<file path="src/rtl/keylock_pkg.sv">
// Shared keypad definitions for the keylock code path: command key values,
// digit width and the command-key classifier.
package keylock_pkg;

  localparam int DIGIT_W = 4;

  localparam logic [DIGIT_W-1:0] KEY_PRINT = 4'd7;
  localparam logic [DIGIT_W-1:0] KEY_REPRO = 4'd8;
  localparam logic [DIGIT_W-1:0] KEY_LOCK  = 4'd9;

  // Command keys end an entry; every other key value is a digit.
  function automatic logic is_cmd_key(input logic [DIGIT_W-1:0] key);
    return (key == KEY_PRINT) || (key == KEY_REPRO) || (key == KEY_LOCK);
  endfunction

endpackage

</file>
<file path="src/rtl/code_shift_buf.sv">
// Entry buffer: shifts digits in from the right, keeps only the newest
// CODE_LEN digits and counts how many are held (saturating at CODE_LEN).
module code_shift_buf
  import keylock_pkg::*;
#(
  parameter int CODE_LEN = 4
) (
  input  logic                              clk,
  input  logic                              resetN,
  input  logic                              clear,
  input  logic                              shift,
  input  logic [DIGIT_W-1:0]                din,
  output logic [CODE_LEN*DIGIT_W-1:0]       entry,
  output logic [$clog2(CODE_LEN+1)-1:0]     count,
  output logic                              full
);

  localparam int W  = CODE_LEN * DIGIT_W;
  localparam int CW = $clog2(CODE_LEN + 1);

  logic [W-1:0]  entry_reg;
  logic [CW-1:0] count_reg;
  logic [W-1:0]  shifted;

  // Digit 0 takes the new key; every other digit takes its lower neighbour,
  // so the oldest digit falls off the top.
  genvar gi;
  generate
    for (gi = 0; gi < CODE_LEN; gi++) begin : g_digit
      if (gi == 0) begin : g_lsd
        assign shifted[DIGIT_W-1:0] = din;
      end else begin : g_upper
        assign shifted[gi*DIGIT_W +: DIGIT_W] = entry_reg[(gi-1)*DIGIT_W +: DIGIT_W];
      end
    end
  endgenerate

  // Entry/count update: reset beats clear, clear beats shift.
  always_ff @(posedge clk) begin
    if (!resetN) begin
      entry_reg <= '0;
      count_reg <= '0;
    end else if (clear) begin
      entry_reg <= '0;
      count_reg <= '0;
    end else if (shift) begin
      entry_reg <= shifted;
      if (count_reg != CW'(CODE_LEN)) begin
        count_reg <= count_reg + CW'(1);
      end
    end
  end

  assign entry = entry_reg;
  assign count = count_reg;
  assign full  = (count_reg == CW'(CODE_LEN));

endmodule

</file>
<file path="src/rtl/code_entry_ctrl.sv">
// Keypad code sequencer between the keypad decoder and the lock FSM.
// Buffers digits, holds program/user/candidate codes, produces match and
// ValidUC combinationally for the FSM, and commits codes on FSM strobes.
module code_entry_ctrl
  import keylock_pkg::*;
#(
  parameter int                           CODE_LEN   = 4,
  parameter logic [CODE_LEN*DIGIT_W-1:0]  DEFAULT_PC = 16'h1234
) (
  input  logic                            clk,
  input  logic                            resetN,
  input  logic                            rdy,
  input  logic [DIGIT_W-1:0]              keypress,
  input  logic                            CheckPC,
  input  logic                            CheckValidUC,
  input  logic                            confirmUC,
  input  logic                            LOCKING,
  input  logic                            ToggleLED1,
  input  logic                            Chillin,
  input  logic                            error,
  output logic                            match,
  output logic                            ValidUC,
  output logic                            locked,
  output logic [$clog2(CODE_LEN+1)-1:0]   digitCount
);

  localparam int W = CODE_LEN * DIGIT_W;

  logic         mode_any;
  logic         cmd_key;
  logic         cmd_strobe;
  logic         buf_clear;
  logic         buf_shift;
  logic [W-1:0] entry;
  logic         full;

  logic [W-1:0] last_entry_reg;
  logic [W-1:0] cand_reg;
  logic [W-1:0] uc_reg;
  logic [W-1:0] pc_reg;
  logic         locked_reg;
  logic         chillin_d_reg;

  assign mode_any   = CheckPC | CheckValidUC | confirmUC | LOCKING;
  assign cmd_key    = is_cmd_key(keypress);
  // A command key only counts while the FSM is in some entry mode.
  assign cmd_strobe = rdy & cmd_key & mode_any;
  assign buf_clear  = ~mode_any | error | cmd_strobe;
  assign buf_shift  = rdy & ~cmd_key;

  code_shift_buf #(
    .CODE_LEN (CODE_LEN)
  ) u_buf (
    .clk    (clk),
    .resetN (resetN),
    .clear  (buf_clear),
    .shift  (buf_shift),
    .din    (keypress),
    .entry  (entry),
    .count  (digitCount),
    .full   (full)
  );

  // Comparison result for the current FSM mode, in priority order.
  always_comb begin
    match = 1'b0;
    if (full) begin
      if (CheckPC) begin
        match = (entry == pc_reg);
      end else if (confirmUC) begin
        match = (entry == cand_reg);
      end else if (LOCKING && locked_reg) begin
        match = (entry == uc_reg);
      end else if (LOCKING) begin
        match = 1'b1;
      end
    end
  end

  // A new code must be complete and differ from the program code.
  assign ValidUC = CheckValidUC & full & (entry != pc_reg);

  // Code registers and commits; commits read only registered codes so a
  // digit arriving in the same cycle cannot disturb them.
  always_ff @(posedge clk) begin
    if (!resetN) begin
      last_entry_reg <= '0;
      cand_reg       <= '0;
      uc_reg         <= '0;
      pc_reg         <= DEFAULT_PC;
      locked_reg     <= 1'b0;
      chillin_d_reg  <= 1'b0;
    end else begin
      chillin_d_reg <= Chillin;
      if (cmd_strobe) begin
        last_entry_reg <= entry;
      end
      if (rdy && (keypress == KEY_REPRO) && ValidUC) begin
        cand_reg <= entry;
      end
      if (ToggleLED1) begin
        if (!locked_reg) begin
          uc_reg     <= last_entry_reg;
          locked_reg <= 1'b1;
        end else begin
          locked_reg <= 1'b0;
        end
      end
      if (Chillin && !chillin_d_reg) begin
        pc_reg <= cand_reg;
      end
    end
  end

  assign locked = locked_reg;

endmodule

</file>
<file path="config.mk">
export PLATFORM = ihp-sg13g2
export DESIGN_NAME = code_entry_ctrl
export DESIGN_NICKNAME = d
export VERILOG_FILES = /design/src/rtl/keylock_pkg.sv /design/src/rtl/code_shift_buf.sv /design/src/rtl/code_entry_ctrl.sv
export SDC_FILE = /design/constraint.sdc
export NUM_CORES = 1
export LEC_CHECK = 0
export ABC_AREA = 1
export BUFFER_PORTS_ARGS = -buffer_cell sg13g2_buf_2
export CAP_MARGIN = 0
export CORE_MARGIN = 20
export CORE_UTILIZATION = 61
export CTS_CLUSTER_SIZE = 6
export DETAILED_ROUTE_END_ITERATION = 12
export PLACE_DENSITY = 0.92
export SLEW_MARGIN = 10
export SYNTH_ARGS = -nofsm -noshare
export SYNTH_HDL_FRONTEND = slang
export SYNTH_SLANG_ARGS = --single-unit
export TNS_END_PERCENT = 20
</file>
<file path="constraint.sdc">
create_clock -name clk -period 1.9 [get_ports clk]
set_clock_uncertainty 0.2 [all_clocks]
set_input_delay 0.19 -clock clk [delete_from_list [all_inputs] [get_ports clk]]
set_output_delay 0.19 -clock clk [all_outputs]
set_load 0.02 [all_outputs]
</file>
==> After elaboration in Yosys (flattened, before gate mapping) <==
Index checks and enable logic that the tools add are counted.
{ "totals": {"in_bits": 14, "wordCells": 48, "out_inout_bits": 6, "ff_bits": 85} }
{ "op_classes": {"n_reduce_logical": 10, "n_bitwise": 14, "muxes": 6, "n_addsub": 1, "eq_ne": 9} }
{ "ops": {"columns": ["operator", "count"], "rows": [
  ["$eq 16x16->1", 3],
  ["$ne 16x16->1", 1],
  ["$eq 4x4->1 const B", 2],
  ["$mux 1", 6],
  ["$and 1x1->1", 5],
  ["$or 1x1->1", 5],
  ["$eq 4x3->1 const B", 1],
  ["$logic_and 1x1->1", 4],
  ["$not 1->1", 4],
  ["$reduce_and 2->1", 2],
  ["$add 3x1->3 const B", 1],
  ["$eq 3x3->1 const B", 1],
  ["$ne 3x3->1 const B", 1],
  ["$logic_or 1x1->1", 2],
  ["$reduce_or 2->1", 1],
  ["$logic_not 1->1", 1]
]} }

==> Longest topological paths before layout <==
Gate-level depths: netlist of the first run.
{ "logic_depth": {"depth_word": 7, "ltp_mapped": 12, "ltp_nobuf": 9} }

==> By module <==
From an unflattened synthesis of the first run, not the netlist that was laid out.
{ "unflattened": {"cells_unflattened": 513, "hier_area_um2": 7948.8} }
{ "by_module_without_submodules": {"columns": ["mod", "seq_area_each_um2", "instances", "cells_each", "area_per_inst_um2"], "rows": [
  ["code_entry_ctrl", 3233.3, 1, 429, 6406.6],
  ["code_shift_buf", 930.8, 1, 84, 1542.2]
]} }

==> Worst setup path before layout of the first run <==
OpenSTA, ideal clock, no wires.
{ "synth_timing": {"kind": "reg-to-output", "startpoint": "register u_buf.entry_reg[6] (netlist: u_buf.entry[6])", "endpoint": "output port match", "arrival_ns": 1.038, "required_time_ns": 1.510, "path_buffers": 3, "setup_slack_ns": 0.472, "stages_incl_launch_ff": 11, "cell_sequence": "dfrbpq_1 buf_8 xor2_1 nor2_1 nand2_1 nor2_1 nand2_1 buf_4 buf_2 a21o_1 a21oi_1"} }
{ "synth_between": {"elab_chain_cells": 5, "elab_cells_between_ends": 7, "cone_classes": "eq/ne: 3; mux: 4"} }
{ "synth_rtl": {"columns": ["item", "line_no", "source"], "rows": [
  ["start, declared", "code_shift_buf.sv:21", "logic [W-1:0] entry_reg;"],
  ["start signal, assigned", "code_shift_buf.sv:47", "entry_reg <= shifted;"],
  ["$eq 16x16->1", "code_entry_ctrl.sv:73", "match = (entry == uc_reg);"],
  ["$mux 1", "code_entry_ctrl.sv:72", "end else if (LOCKING && locked_reg) begin"],
  ["$mux 1", "code_entry_ctrl.sv:70", "end else if (confirmUC) begin"],
  ["$mux 1 *", "code_entry_ctrl.sv:68", "if (CheckPC) begin"],
  ["$mux 1 *", "code_entry_ctrl.sv:67", "if (full) begin"],
  ["end, declared", "code_entry_ctrl.sv:21", "output logic match,"]
]} }
Every way passes the cells marked *; elsewhere a longest branch is shown, timed or not.

==> Worst setup path after layout of the first run <==
{ "layout_timing": {"startpoint": "register u_buf.entry_reg[3] (netlist: u_buf.entry[3])", "endpoint": "output port match"} }
Same word-level chain as after synthesis.

==> results of run 1 <==
[cells in the mapped netlist]
cell type  count  area [µm²]
nor2b_2       10         127
buf_8          4        94.3
tiehi          1        7.26
nand3_1        6        54.4
nand3b_1       2        25.4
inv_1         60         327
a21oi_1       72         653
o21ai_1       69         626
buf_16         1        45.4
nand2_2       10         109
nand2_1       38         276
a22oi_1        1        10.8
nand4_1       19         207
nor3_1         6        54.4
and2_1         2        18.1
nor3_2         1        16.3
and3_1         1        12.7
dfrbpq_1      85        4160
xor2_1        26         377
buf_1         19         138
nor2b_1        8        72.6
xnor2_1       15         218
buf_4         13         189
nor2_1        27         196
nand2b_1       5        45.4
buf_2          7        63.5
a21o_1         1        12.7
inv_2          2        14.5
[logic make-up after synthesis]
group	Yosys count	synth area share [%]
other cells	1	0.0890
flops	85	51.1
compound gates	143	16.0
buf+inv	106	10.7
simple gates	135	14.9
xor+xnor	41	7.30
[per-stage QoR]
stage	worst slack [ns]	hold WS [ns]	cell area (µm²)
final	0.0732	0.0734	9360
after global routing	-0.00779	0.0652	9360
after CTS	0.00180	0.0875	9320
after detailed placement	0.347	0.0813	8720
after global placement	0.374	0.0763	8720
after floorplan	0.472	0.0692	8760
[cell type report]
cell class | instances | area [µm²] | area share, %
sequential | 85 | 4170 | 44.6
timing repair buffer | 72 | 650 | 6.94
clock buffer | 17 | 392 | 4.19
clock inverter | 11 | 59.9 | 0.640
inverter | 62 | 343 | 3.67
multi-input combinational | 319 | 3120 | 33.3
tie | 85 | 617 | 6.59
[routing by layer]
metal	global-route usage, %	vias to the layer above
Metal3	12.0	229
Metal2	23.8	1741
Metal1	-	1913
Metal4	1.03	4
Metal5	0	-
[repair_timing]
item,CTS,global route
setup buffers,0,2
gates resized for setup,0,10
hold buffers,9,0
endpoints found under the hold margin,15,0
setup endpoints to repair,0,2
[layout by cell type, fill, tap and decap left out]
cell / instances
a21o_1: 1
nand2_1: 37
and2_1: 2
buf_1: 41
xnor2_1: 15
dfrbpq_1: 79
xor2_1: 26
nor2_2: 1
buf_4: 2
o21ai_1: 69
buf_2: 21
nand3b_1: 2
nor2b_2: 10
inv_1: 70
inv_2: 3
nand2_2: 11
buf_8: 16
a22oi_1: 1
dlygate4sd3_1: 9
and3_1: 1
a21oi_1: 72
nand2b_1: 5
dfrbpq_2: 6
nor2_1: 26
nor2b_1: 8
nand4_1: 19
tiehi: 85
nor3_1: 6
nor3_2: 1
nand3_1: 6
[worst max path at each step]
stage                         endpoint  slack (ns)  cells after the start
after floorplan                  match        0.47                     10
after global placement    cand_reg[10]        0.37                     10
after detailed placement   cand_reg[9]        0.35                     10
after CTS                      ValidUC       0.002                      8
after global routing             match      -0.008                      8
final                            match        0.07                      8
[power by group through the flow]
stage               clock, µW  combinational, µW  sequential, µW
finish                   1120                276            2560
global route             1200                305            2560
CTS                      1130                263            2550
detailed placement          0                246            2580
global placement            0                236            2570
floorplan                   0                203            2560
[worst max-delay path, cell delays in order, from the launching register on]
cell	delay, ns
dfrbpq_2	0.25
xnor2_1	0.11
nand2_1	0.08
nor3_1	0.14
nand2_1	0.11
nor2_1	0.12
a21oi_1	0.09
a21oi_1	0.09
buf_2	0.11
==> summary.txt, run 1 <==
Route
  – Metal4 Wirelength: 1400 µm
  – Drt first pass iters: 4
  – Routed wl Metal3: approximately 5700 µm
  – Vias: 3887
  – DR vias/cell: 5.97
  – Metal2 WL: 7880 µm
  – Antenna-violating nets left: 0
  – Routed wire length: 15000 µm
  – Drt drc: 0
  – DR iter-0 viols: 319
  – Top layer reached by signal wires: Metal5
  – WL/cell: 23.1 µm

Global routing
  – First-pass GRT wire length: 24000 µm
  – Initial antenna violation count: 0
  – Vias in the first global route: about 3800
  – Grt ovf: 0
  – Largest net degree at the start of global routing: 17
  – Gr usage total: 8.79%

Timing
  – Max-fanout violation count: 1
  – Max-slew violations: 0
  – Rel. slew slack: 87.9%
  – Period utilisation layout: 96.1%
  – Fmax: around 550 MHz
  – Final hold vios: 0
  – Final count of negative-setup-slack endpoints: 0
  – Min Tclk post-route: 1.83 ns
  – Worst-Margin Slew: ~0.30 ns
  – Setup_tns: 0 ns

Pwr
  – Logic pwr share: 7.0%
  – Pwr Total: 3950 µW
  – Power per cell area: 423 nW/µm²
  – Switching power: 689 µW
  – VDD IR max: between 10 and 15 mV
  – Sequential Power Share: 64.6%
  – Lkg Pwr: 0.269 µW
  – Clock network power share: 28.4%
  – Internal Pwr Total: roughly 3300 µW
  – Sw Ratio: 17.4%

Final layout
  – Core Util, Final: 74.1%
  – FILL cells: 501
  – Ant diodes: 0
  – Layout overhead on the synthesized area: 14.7%
  – Nets: about 660
  – Non-filler cells, final: 651
  – Share of layout cells above drive strength 1: 10.9%

Critical path
  – Reg-to-reg slack, setup: 0.28 ns
  – Worst path required time: between 1.5 and 2 ns
  – R2R Path End: cand_reg[9]
  – R2R cell count: 10
  – R2R Path Start: u_buf.entry[9]
  – CP Capture Type: output port
  – CP startpoint kind: flop
  – CP Max Fanout: 5
  – Critical Path Source: u_buf.entry[3]
  – WP data arrival: 1.44 ns
  – CP Class: reg -> out

Yosys
  – Syn avg cell area: ~16 µm²
  – Yosys reg bits: 85
  – Yosys warning count: 1
  – Synthesized instance count: around 500
  – Sequential area share after synthesis: 51.1%
  – Post-Syn Area: 8150 µm²
  – Unique masters post-synth: 28

Floorplan
  – Initial Utilization: between 60% and 70%
  – Chip height: 156 µm
  – Top Ports: 20
  – Core area: about 13000 µm²
  – Tapcells: 0
  – Die footprint: around 24000 µm²
  – Horiz. Die Dim: between 150 and 200 µm
  – FP Rows: 29

Placement
  – Final RePlAce weighted congestion: 0.453
  – Dpl hpwl: 10800 µm
  – Dpl cells: 612
  – # port buffers: 19

Clocking
  – Clock slew at reported path FFs: roughly 0.030 ns
  – H-tree depth: 4
  – Max Root-Sink Buffers: 2
  – Worst-Skew Late Latency: 0.34 ns
  – Root Driver: buf_4
  – Number of buffers created by CTS: 17
  – Clk sinks: 85
  – TritonCTS clock tree: built

Min path
  – Worst min-delay path startpoint: CheckValidUC
  – Min-Delay Path Class: in -> reg
  – Worst Hold Path EP: cand_reg[0]
  – Hold Crit Depth: 6

Status
  – Outcome: finished, violations left
  – Violated checks: fanout limit

Flow run
  – Max-cap violation count: 0
No activity file was read; power rests on OpenSTA's default activity.
==> inputs of run 2 (changes only) <==
--- a/config.mk
+++ b/config.mk
@@ -6,10 +6,12 @@
 export NUM_CORES = 1
 export LEC_CHECK = 0
 export ABC_AREA = 1
+export ABC_CLOCK_PERIOD_IN_PS = 1900
 export BUFFER_PORTS_ARGS = -buffer_cell sg13g2_buf_2
 export CAP_MARGIN = 0
 export CORE_MARGIN = 20
 export CORE_UTILIZATION = 61
+export CTS_BUF_LIST = sg13g2_buf_16
 export CTS_CLUSTER_SIZE = 6
 export DETAILED_ROUTE_END_ITERATION = 12
 export PLACE_DENSITY = 0.92
==> summary.txt, run 2 (synthesized netlist as in run 1, its figures left out) <==
Timing
  – Period utilisation layout: 95.7% (was 96.1%)
  – Final count of negative-setup-slack endpoints: 0 (unchanged)
  – Max-slew violations: 0 (unchanged)
  – Min Hold Slack: 0.0916 ns (was 0.0734 ns)
  – Final hold vios: 0 (unchanged)
  – RSZ-0062 raised after global routing: no
  – Min Tclk post-route: 1.82 ns (was 1.83 ns)
  – Worst-Margin Slew: 0.310 ns (was 0.304 ns)
  – Setup_tns: 0 ns (unchanged)
  – Fmax: 550 MHz (was 547 MHz)
  – Rel. slew slack: 87.6% (was 87.9%)
  – Max-fanout violation count: 1 (unchanged)

Route
  – Drt first pass iters: 5 (was 4)
  – Antenna-violating nets left: 0 (unchanged)
  – Routed wire length: 16600 µm (was 15000 µm)
  – WL/cell: 25.7 µm (was 23.1 µm)
  – DR iter-0 viols: 369 (was 319)
  – Drt drc: 0 (unchanged)
  – DR vias/cell: 6.32 (was 5.97)
  – Vias: 4086 (was 3887)

Critical path
  – CP startpoint kind: primary input (was flop)
  – CP Class: in -> reg (was reg -> out)
  – Cell Chain, Critical Path: dlygate4sd3_1 -> buf_2 -> inv_1 -> nor2_1 -> and2_1 -> nand2_1 -> inv_2 -> buf_1 -> o21ai_1 -> a21oi_1 (was xnor2_1 -> nand2_1 -> nor3_1 -> nand2_1 -> nor2_1 -> a21oi_1 -> a21oi_1 -> buf_2)
  – Largest stage delay, worst path: 0.35 ns (was 0.25 ns)
  – Crit path buf inv count: 5 (was 1)
  – CP Max Fanout: 8 (was 5)
  – Crit-path slowest cell: dlygate4sd3_1 (was dfrbpq_2)
  – WP data arrival: 1.70 ns (was 1.44 ns)
  – Worst path required time: 1.78 ns (was 1.51 ns)
  – Delay-heaviest family, CP: buffers and inverters (was simple AND/OR/NAND/NOR gates)
  – CP Capture Type: flop (was output port)

Global routing
  – Largest net degree at the start of global routing: 17 (unchanged)
  – Grt ovf: 0 (unchanged)
  – Gr usage total: 9.72% (was 8.79%)
  – Initial antenna violation count: 0 (unchanged)
  – First-pass GRT wire length: 26300 µm (was 24000 µm)
  – Vias in the first global route: 3920 (was 3764)

Clocking
  – Post-CTS Setup Repair Bufs: 0 (unchanged)
  – Clock slew at reported path FFs: 0.02 ns (was 0.03 ns)
  – Worst-Skew Late Latency: 0.21 ns (was 0.34 ns)
  – Clk sinks: 85 (unchanged)
  – TritonCTS clock tree: built (unchanged)
  – H-tree depth: 4 (unchanged)
  – Max Root-Sink Buffers: 2 (unchanged)
  – Root Driver: buf_16 (was buf_4)
  – Number of buffers created by CTS: 17 (unchanged)

Pwr
  – VDD IR max: 5.37 mV (was 12.4 mV)
  – Lkg Pwr: 0.265 µW (was 0.269 µW)
  – Power per cell area: 490 nW/µm² (was 423 nW/µm²)

Flow run
  – Max-cap violation count: 0 (unchanged)

Final layout
  – Ant diodes: 0 (unchanged)
  – Layout overhead on the synthesized area: 18.6% (was 14.7%)
  – Final Cell Area: 9670 µm² (was 9360 µm²)
  – Core Util, Final: 76.6% (was 74.1%)
  – Most frequent cells in the layout: 85 x tiehi, 84 x dfrbpq_1, 72 x a21oi_1, 71 x inv_1, 69 x o21ai_1 (was 85 x tiehi, 79 x dfrbpq_1, 72 x a21oi_1, 70 x inv_1, 69 x o21ai_1)
  – Non-filler cells, final: 647 (was 651)
  – Most common cell after layout, fill and taps aside: tiehi (unchanged)
  – Share of layout cells above drive strength 1: 9.74% (was 10.9%)
  – Nets: 652 (was 656)

Floorplan
  – Horiz. Die Dim: 156 µm (unchanged)
  – Chip height: 156 µm (unchanged)
  – Top Ports: 20 (unchanged)
  – Tapcells: 0 (unchanged)
  – Initial Utilization: 64.6% (unchanged)
  – Die footprint: 24200 µm² (unchanged)
  – FP Rows: 29 (unchanged)
  – Core area: 12600 µm² (unchanged)

Status
  – Violated checks: fanout limit (unchanged)
  – Outcome: finished, violations left (unchanged)

Placement
  – Dpl hpwl: 10800 µm (unchanged)
  – Dpl cell area: 8720 µm² (unchanged)
  – Dpl cells: 612 (unchanged)
  – Final RePlAce weighted congestion: 0.453 (unchanged)
  – # port buffers: 19 (unchanged)

Min path
  – Min-Delay Path Class: reg -> reg (was in -> reg)
==> run 2: changes by cell type in the layout (fill, tap and decap cells not counted), sizes merged <==
cell	delta
buf	-2
dlygate4sd3	-2
==> run 2: power by group <==
group | internal, µW | switching (µW)
Combinational | 100 | 181
Sequential | 2510 | 48.1
Clock | 1310 | 587
==> run 2: final cells by class <==
cell class / count / area (µm²)
Clock buffer: 17 / 771
Clock inverter: 11 / 59.9
Fill cell: 448 / 2960
Inverter: 62 / 341
Multi-Input combinational cell: 319 / 3120
Sequential cell: 85 / 4170
Tie cell: 85 / 617
Timing Repair Buffer: 68 / 601
==> run 2: routing by layer <==
layer   wire length (µm)  GRT usage [%]  vias to the layer above
Metal1                 -              -                     1900
Metal2              8560           26.6                     1874
Metal3              6080           12.5                      303
Metal4              1950           1.82                        9
Metal5                39              0                        -
==> run 2: worst reg2reg max path: cells and delay by family (launching register included) <==
family                    cells  stage delay [ns]
DFF                           1             0.28
xor gates and xnor gates      1             0.14
and+or+nand+nor               7             0.64
buffers and inverters         2             0.28
==> run 2: through the flow <==
stage          total power, µW  setup slack (ns)
5_1_grt                   4840          0.000755
3_3_place_gp              2810             0.374
2_1_floorplan             2760             0.472
4_1_cts                   4730            0.0526
6_report                  4740            0.0809
3_5_place_dp              2820             0.347
==> run 2: final timing paths <==
path                                        start               to  slack (ns)  depth (start not counted)
worst max-delay path                       resetN  u_buf.entry[15]        0.08                         10
worst min-delay path            last_entry_reg[5]        uc_reg[5]        0.09                          2
worst max register to register     u_buf.entry[6]      cand_reg[9]        0.22                         10
worst min register to register  last_entry_reg[5]        uc_reg[5]        0.09                          2
==> run 2: timing repair <==
item                                    4_1_cts  5_1_grt
hold buffers                                  7        0
endpoints found under the hold margin         7        0
resized for setup                             0        2
endpoints found under the setup margin        0        2
==> inputs of run 3 (changes only) <==
--- a/config.mk
+++ b/config.mk
@@ -6,7 +6,7 @@
 export NUM_CORES = 1
 export LEC_CHECK = 0
 export ABC_AREA = 1
-export ABC_CLOCK_PERIOD_IN_PS = 1900
+export ABC_CLOCK_PERIOD_IN_PS = 1700
 export BUFFER_PORTS_ARGS = -buffer_cell sg13g2_buf_2
 export CAP_MARGIN = 0
 export CORE_MARGIN = 20
==> constraint.sdc (replaced) <==
create_clock -name clk -period 1.7 [get_ports clk]
set_clock_uncertainty 0.2 [all_clocks]
set_input_delay 0.17 -clock clk [delete_from_list [all_inputs] [get_ports clk]]
set_output_delay 0.17 -clock clk [all_outputs]
set_load 0.02 [all_outputs]
==> summary.txt, run 3 (synthesized netlist as in run 1, its figures left out) <==
Critical path
  – Reg-to-reg slack, setup: 0.07 ns (was 0.22 ns)
  – Delay-heaviest family, CP: simple AND/OR/NAND/NOR gates (was buffers and inverters)
  – WP data arrival: 1.46 ns (was 1.70 ns)
  – CP Capture Type: output port (was flop)
  – CP startpoint kind: flop (was primary input)
  – R2R cell count: 10 (unchanged)
  – CP Class: reg -> out (was in -> reg)
  – Largest stage delay, worst path: 0.22 ns (was 0.35 ns)
  – Cell Chain, Critical Path: xor2_1 -> nor2_1 -> nand2_1 -> nor2_2 -> nand2_2 -> buf_1 -> a21o_1 -> a21oi_1 -> buf_2 (was dlygate4sd3_1 -> buf_2 -> inv_1 -> nor2_1 -> and2_1 -> nand2_1 -> inv_2 -> buf_1 -> o21ai_1 -> a21oi_1)
  – R2R Path End: cand_reg[4] (was cand_reg[9])
  – CP Max Fanout: 6 (was 8)
  – Worst path required time: 1.33 ns (was 1.78 ns)
  – R2R Path Start: u_buf.entry[13] (was u_buf.entry[6])
  – Crit path buf inv count: 2 (was 5)
  – Stages on the worst setup path: 9 (was 10)
  – Critical Path Source: u_buf.entry[13] (was resetN)
  – Crit-path slowest cell: dfrbpq_2 (was dlygate4sd3_1)
  – Worst setup path end: match (was u_buf.entry[15])

Global routing
  – Largest net degree at the start of global routing: 17 (unchanged)
  – First-pass GRT wire length: 27100 µm (was 26300 µm)
  – Initial antenna violation count: 0 (unchanged)
  – Vias in the first global route: 3916 (was 3920)
  – Grt ovf: 0 (unchanged)
  – Gr usage total: 10.2% (was 9.72%)

Route
  – Vias: 4716 (was 4086)
  – Drt drc: 0 (unchanged)
  – DR iter-0 viols: 564 (was 369)
  – DR vias/cell: 6.99 (was 6.32)
  – Drt first pass iters: 5 (unchanged)
  – WL/cell: 32.9 µm (was 25.7 µm)
  – Antenna-violating nets left: 0 (unchanged)
  – Routed wire length: 22200 µm (was 16600 µm)

Floorplan
  – Core area: 12600 µm² (unchanged)
  – Initial Utilization: 64.6% (unchanged)
  – Die footprint: 24200 µm² (unchanged)
  – Tapcells: 0 (unchanged)
  – FP Rows: 29 (unchanged)
  – Chip height: 156 µm (unchanged)
  – Horiz. Die Dim: 156 µm (unchanged)
  – Top Ports: 20 (unchanged)

Status
  – Violated checks: fanout limit, setup timing (was fanout limit)
  – Outcome: finished, violations left (unchanged)

Pwr
  – Power per cell area: 536 nW/µm² (was 490 nW/µm²)
  – Lkg Pwr: 0.252 µW (was 0.265 µW)
  – Pwr Total: 5440 µW (was 4740 µW)
  – VDD IR max: 6.38 mV (was 5.37 mV)

Clocking
  – Root Driver: buf_16 (unchanged)
  – Clk sinks: 85 (unchanged)
  – H-tree depth: 4 (unchanged)
  – Max Root-Sink Buffers: 2 (unchanged)
  – Worst-Skew Late Latency: 0.22 ns (was 0.21 ns)
  – TritonCTS clock tree: built (unchanged)
  – Number of buffers created by CTS: 17 (unchanged)
  – Clock slew at reported path FFs: 0.03 ns (was 0.02 ns)

Placement
  – # port buffers: 19 (unchanged)
  – Final RePlAce weighted congestion: 0.461 (was 0.453)
  – Dpl hpwl: 11300 µm (was 10800 µm)

Timing
  – Max-slew violations: 0 (unchanged)
  – Fmax: 548 MHz
  – Period utilisation layout: 107%
  – Min Tclk post-route: 1.83 ns
  – RSZ-0062 raised after global routing: yes (was no)
  – Final worst setup slack: -0.126 ns (was 0.0809 ns)
  – Max-fanout violation count: 1 (unchanged)
  – Final hold vios: 0 (unchanged)
  – Final count of negative-setup-slack endpoints: 25 (was 0)
  – Rel. slew slack: 84.3% (was 87.6%)
  – Worst-Margin Slew: 0.395 ns (was 0.310 ns)
  – Setup_tns: -0.777 ns (was 0 ns)

Final layout
  – FILL cells: 392 (was 448)
  – Most common cell after layout, fill and taps aside: tiehi (unchanged)
  – Most frequent cells in the layout: 85 x tiehi, 75 x dfrbpq_1, 70 x a21oi_1, 69 x o21ai_1, 68 x inv_1 (was 85 x tiehi, 84 x dfrbpq_1, 72 x a21oi_1, 71 x inv_1, 69 x o21ai_1)
  – Layout overhead on the synthesized area: 24.4% (was 18.6%)
  – Ant diodes: 0 (unchanged)
  – Share of layout cells above drive strength 1: 17.5% (was 9.74%)
  – Nets: 680 (was 652)

Min path
  – Min-Delay Path Class: reg -> reg (unchanged)

Flow run
  – Max-cap violation count: 0 (unchanged)
## run 3: cell types whose count changed in the layout (fill, tap and decap cells not counted), moves of 3 or more
cell,before,now
inv_1,71,68
buf_4,1,6
nand2_1,37,32
nand2_2,11,16
nor2_1,27,16
inv_2,2,5
buf_8,0,6
buf_1,40,44
dfrbpq_2,1,10
buf_2,20,32
dfrbpq_1,84,75
nor2_2,0,11
## run 3: timing repair
item,4_1_cts,5_1_grt
hold buffers,8,0
resized for setup,14,54
pin swaps,0,15
setup endpoints to repair,2,36
endpoints found under the hold margin,9,0
setup buffers,0,10
## run 3: layout make-up
type,count,area (µm²),area share (%)
sequential,85,4180,41.2
multi-input combinational,319,3200,31.5
timing repair buffer,96,969,9.55
clock buffer,17,771,7.60
tie,85,617,6.08
inverter,62,347,3.42
clock inverter,11,59.9,0.590
## run 3: stage by stage
stage          util [%]  hold WS [ns]  cell area, µm²  std cells  worst slack, ns
3_3_place_gp       70.0        0.0786            8850        629            0.200
4_1_cts            78.0        0.0768            9840        665         0.000146
6_report           80.3        0.0961           10100        675           -0.126
2_1_floorplan         -        0.0494            8760        595            0.292
3_5_place_dp       70.0        0.0834            8850        629            0.136
5_1_grt            80.3        0.0834           10100        675           -0.191
## run 3: power by group
group,switching (µW),internal (µW)
Clock,705,1460
Sequential,51.2,2810
Combinational,267,137
## run 3: how the worst min path moves through the flow
stage	to	depth (start not counted)	startpoint
6_report	last_entry_reg[15]	2	last_entry_reg[15]
4_1_cts	u_buf.count[0]	5	error
5_1_grt	uc_reg[1]	2	last_entry_reg[1]
2_1_floorplan	chillin_d_reg	2	Chillin
3_5_place_dp	last_entry_reg[14]	2	last_entry_reg[14]
3_3_place_gp	last_entry_reg[10]	2	last_entry_reg[10]
## run 3: tightest hold or removal path: stages, from the launching register on
cell and delay, ns:
dfrbpq_1 0.16, inv_1 0.04, a21oi_1 0.05
## run 3: per-layer routing
metal   track usage (%)  vias to the layer above  routed length, µm
Metal4             1.67                       33               4100
Metal3             13.7                      548               8000
Metal2             27.2                     2170               9950
Metal1                -                     1965                  -
Metal5                0                        -                169
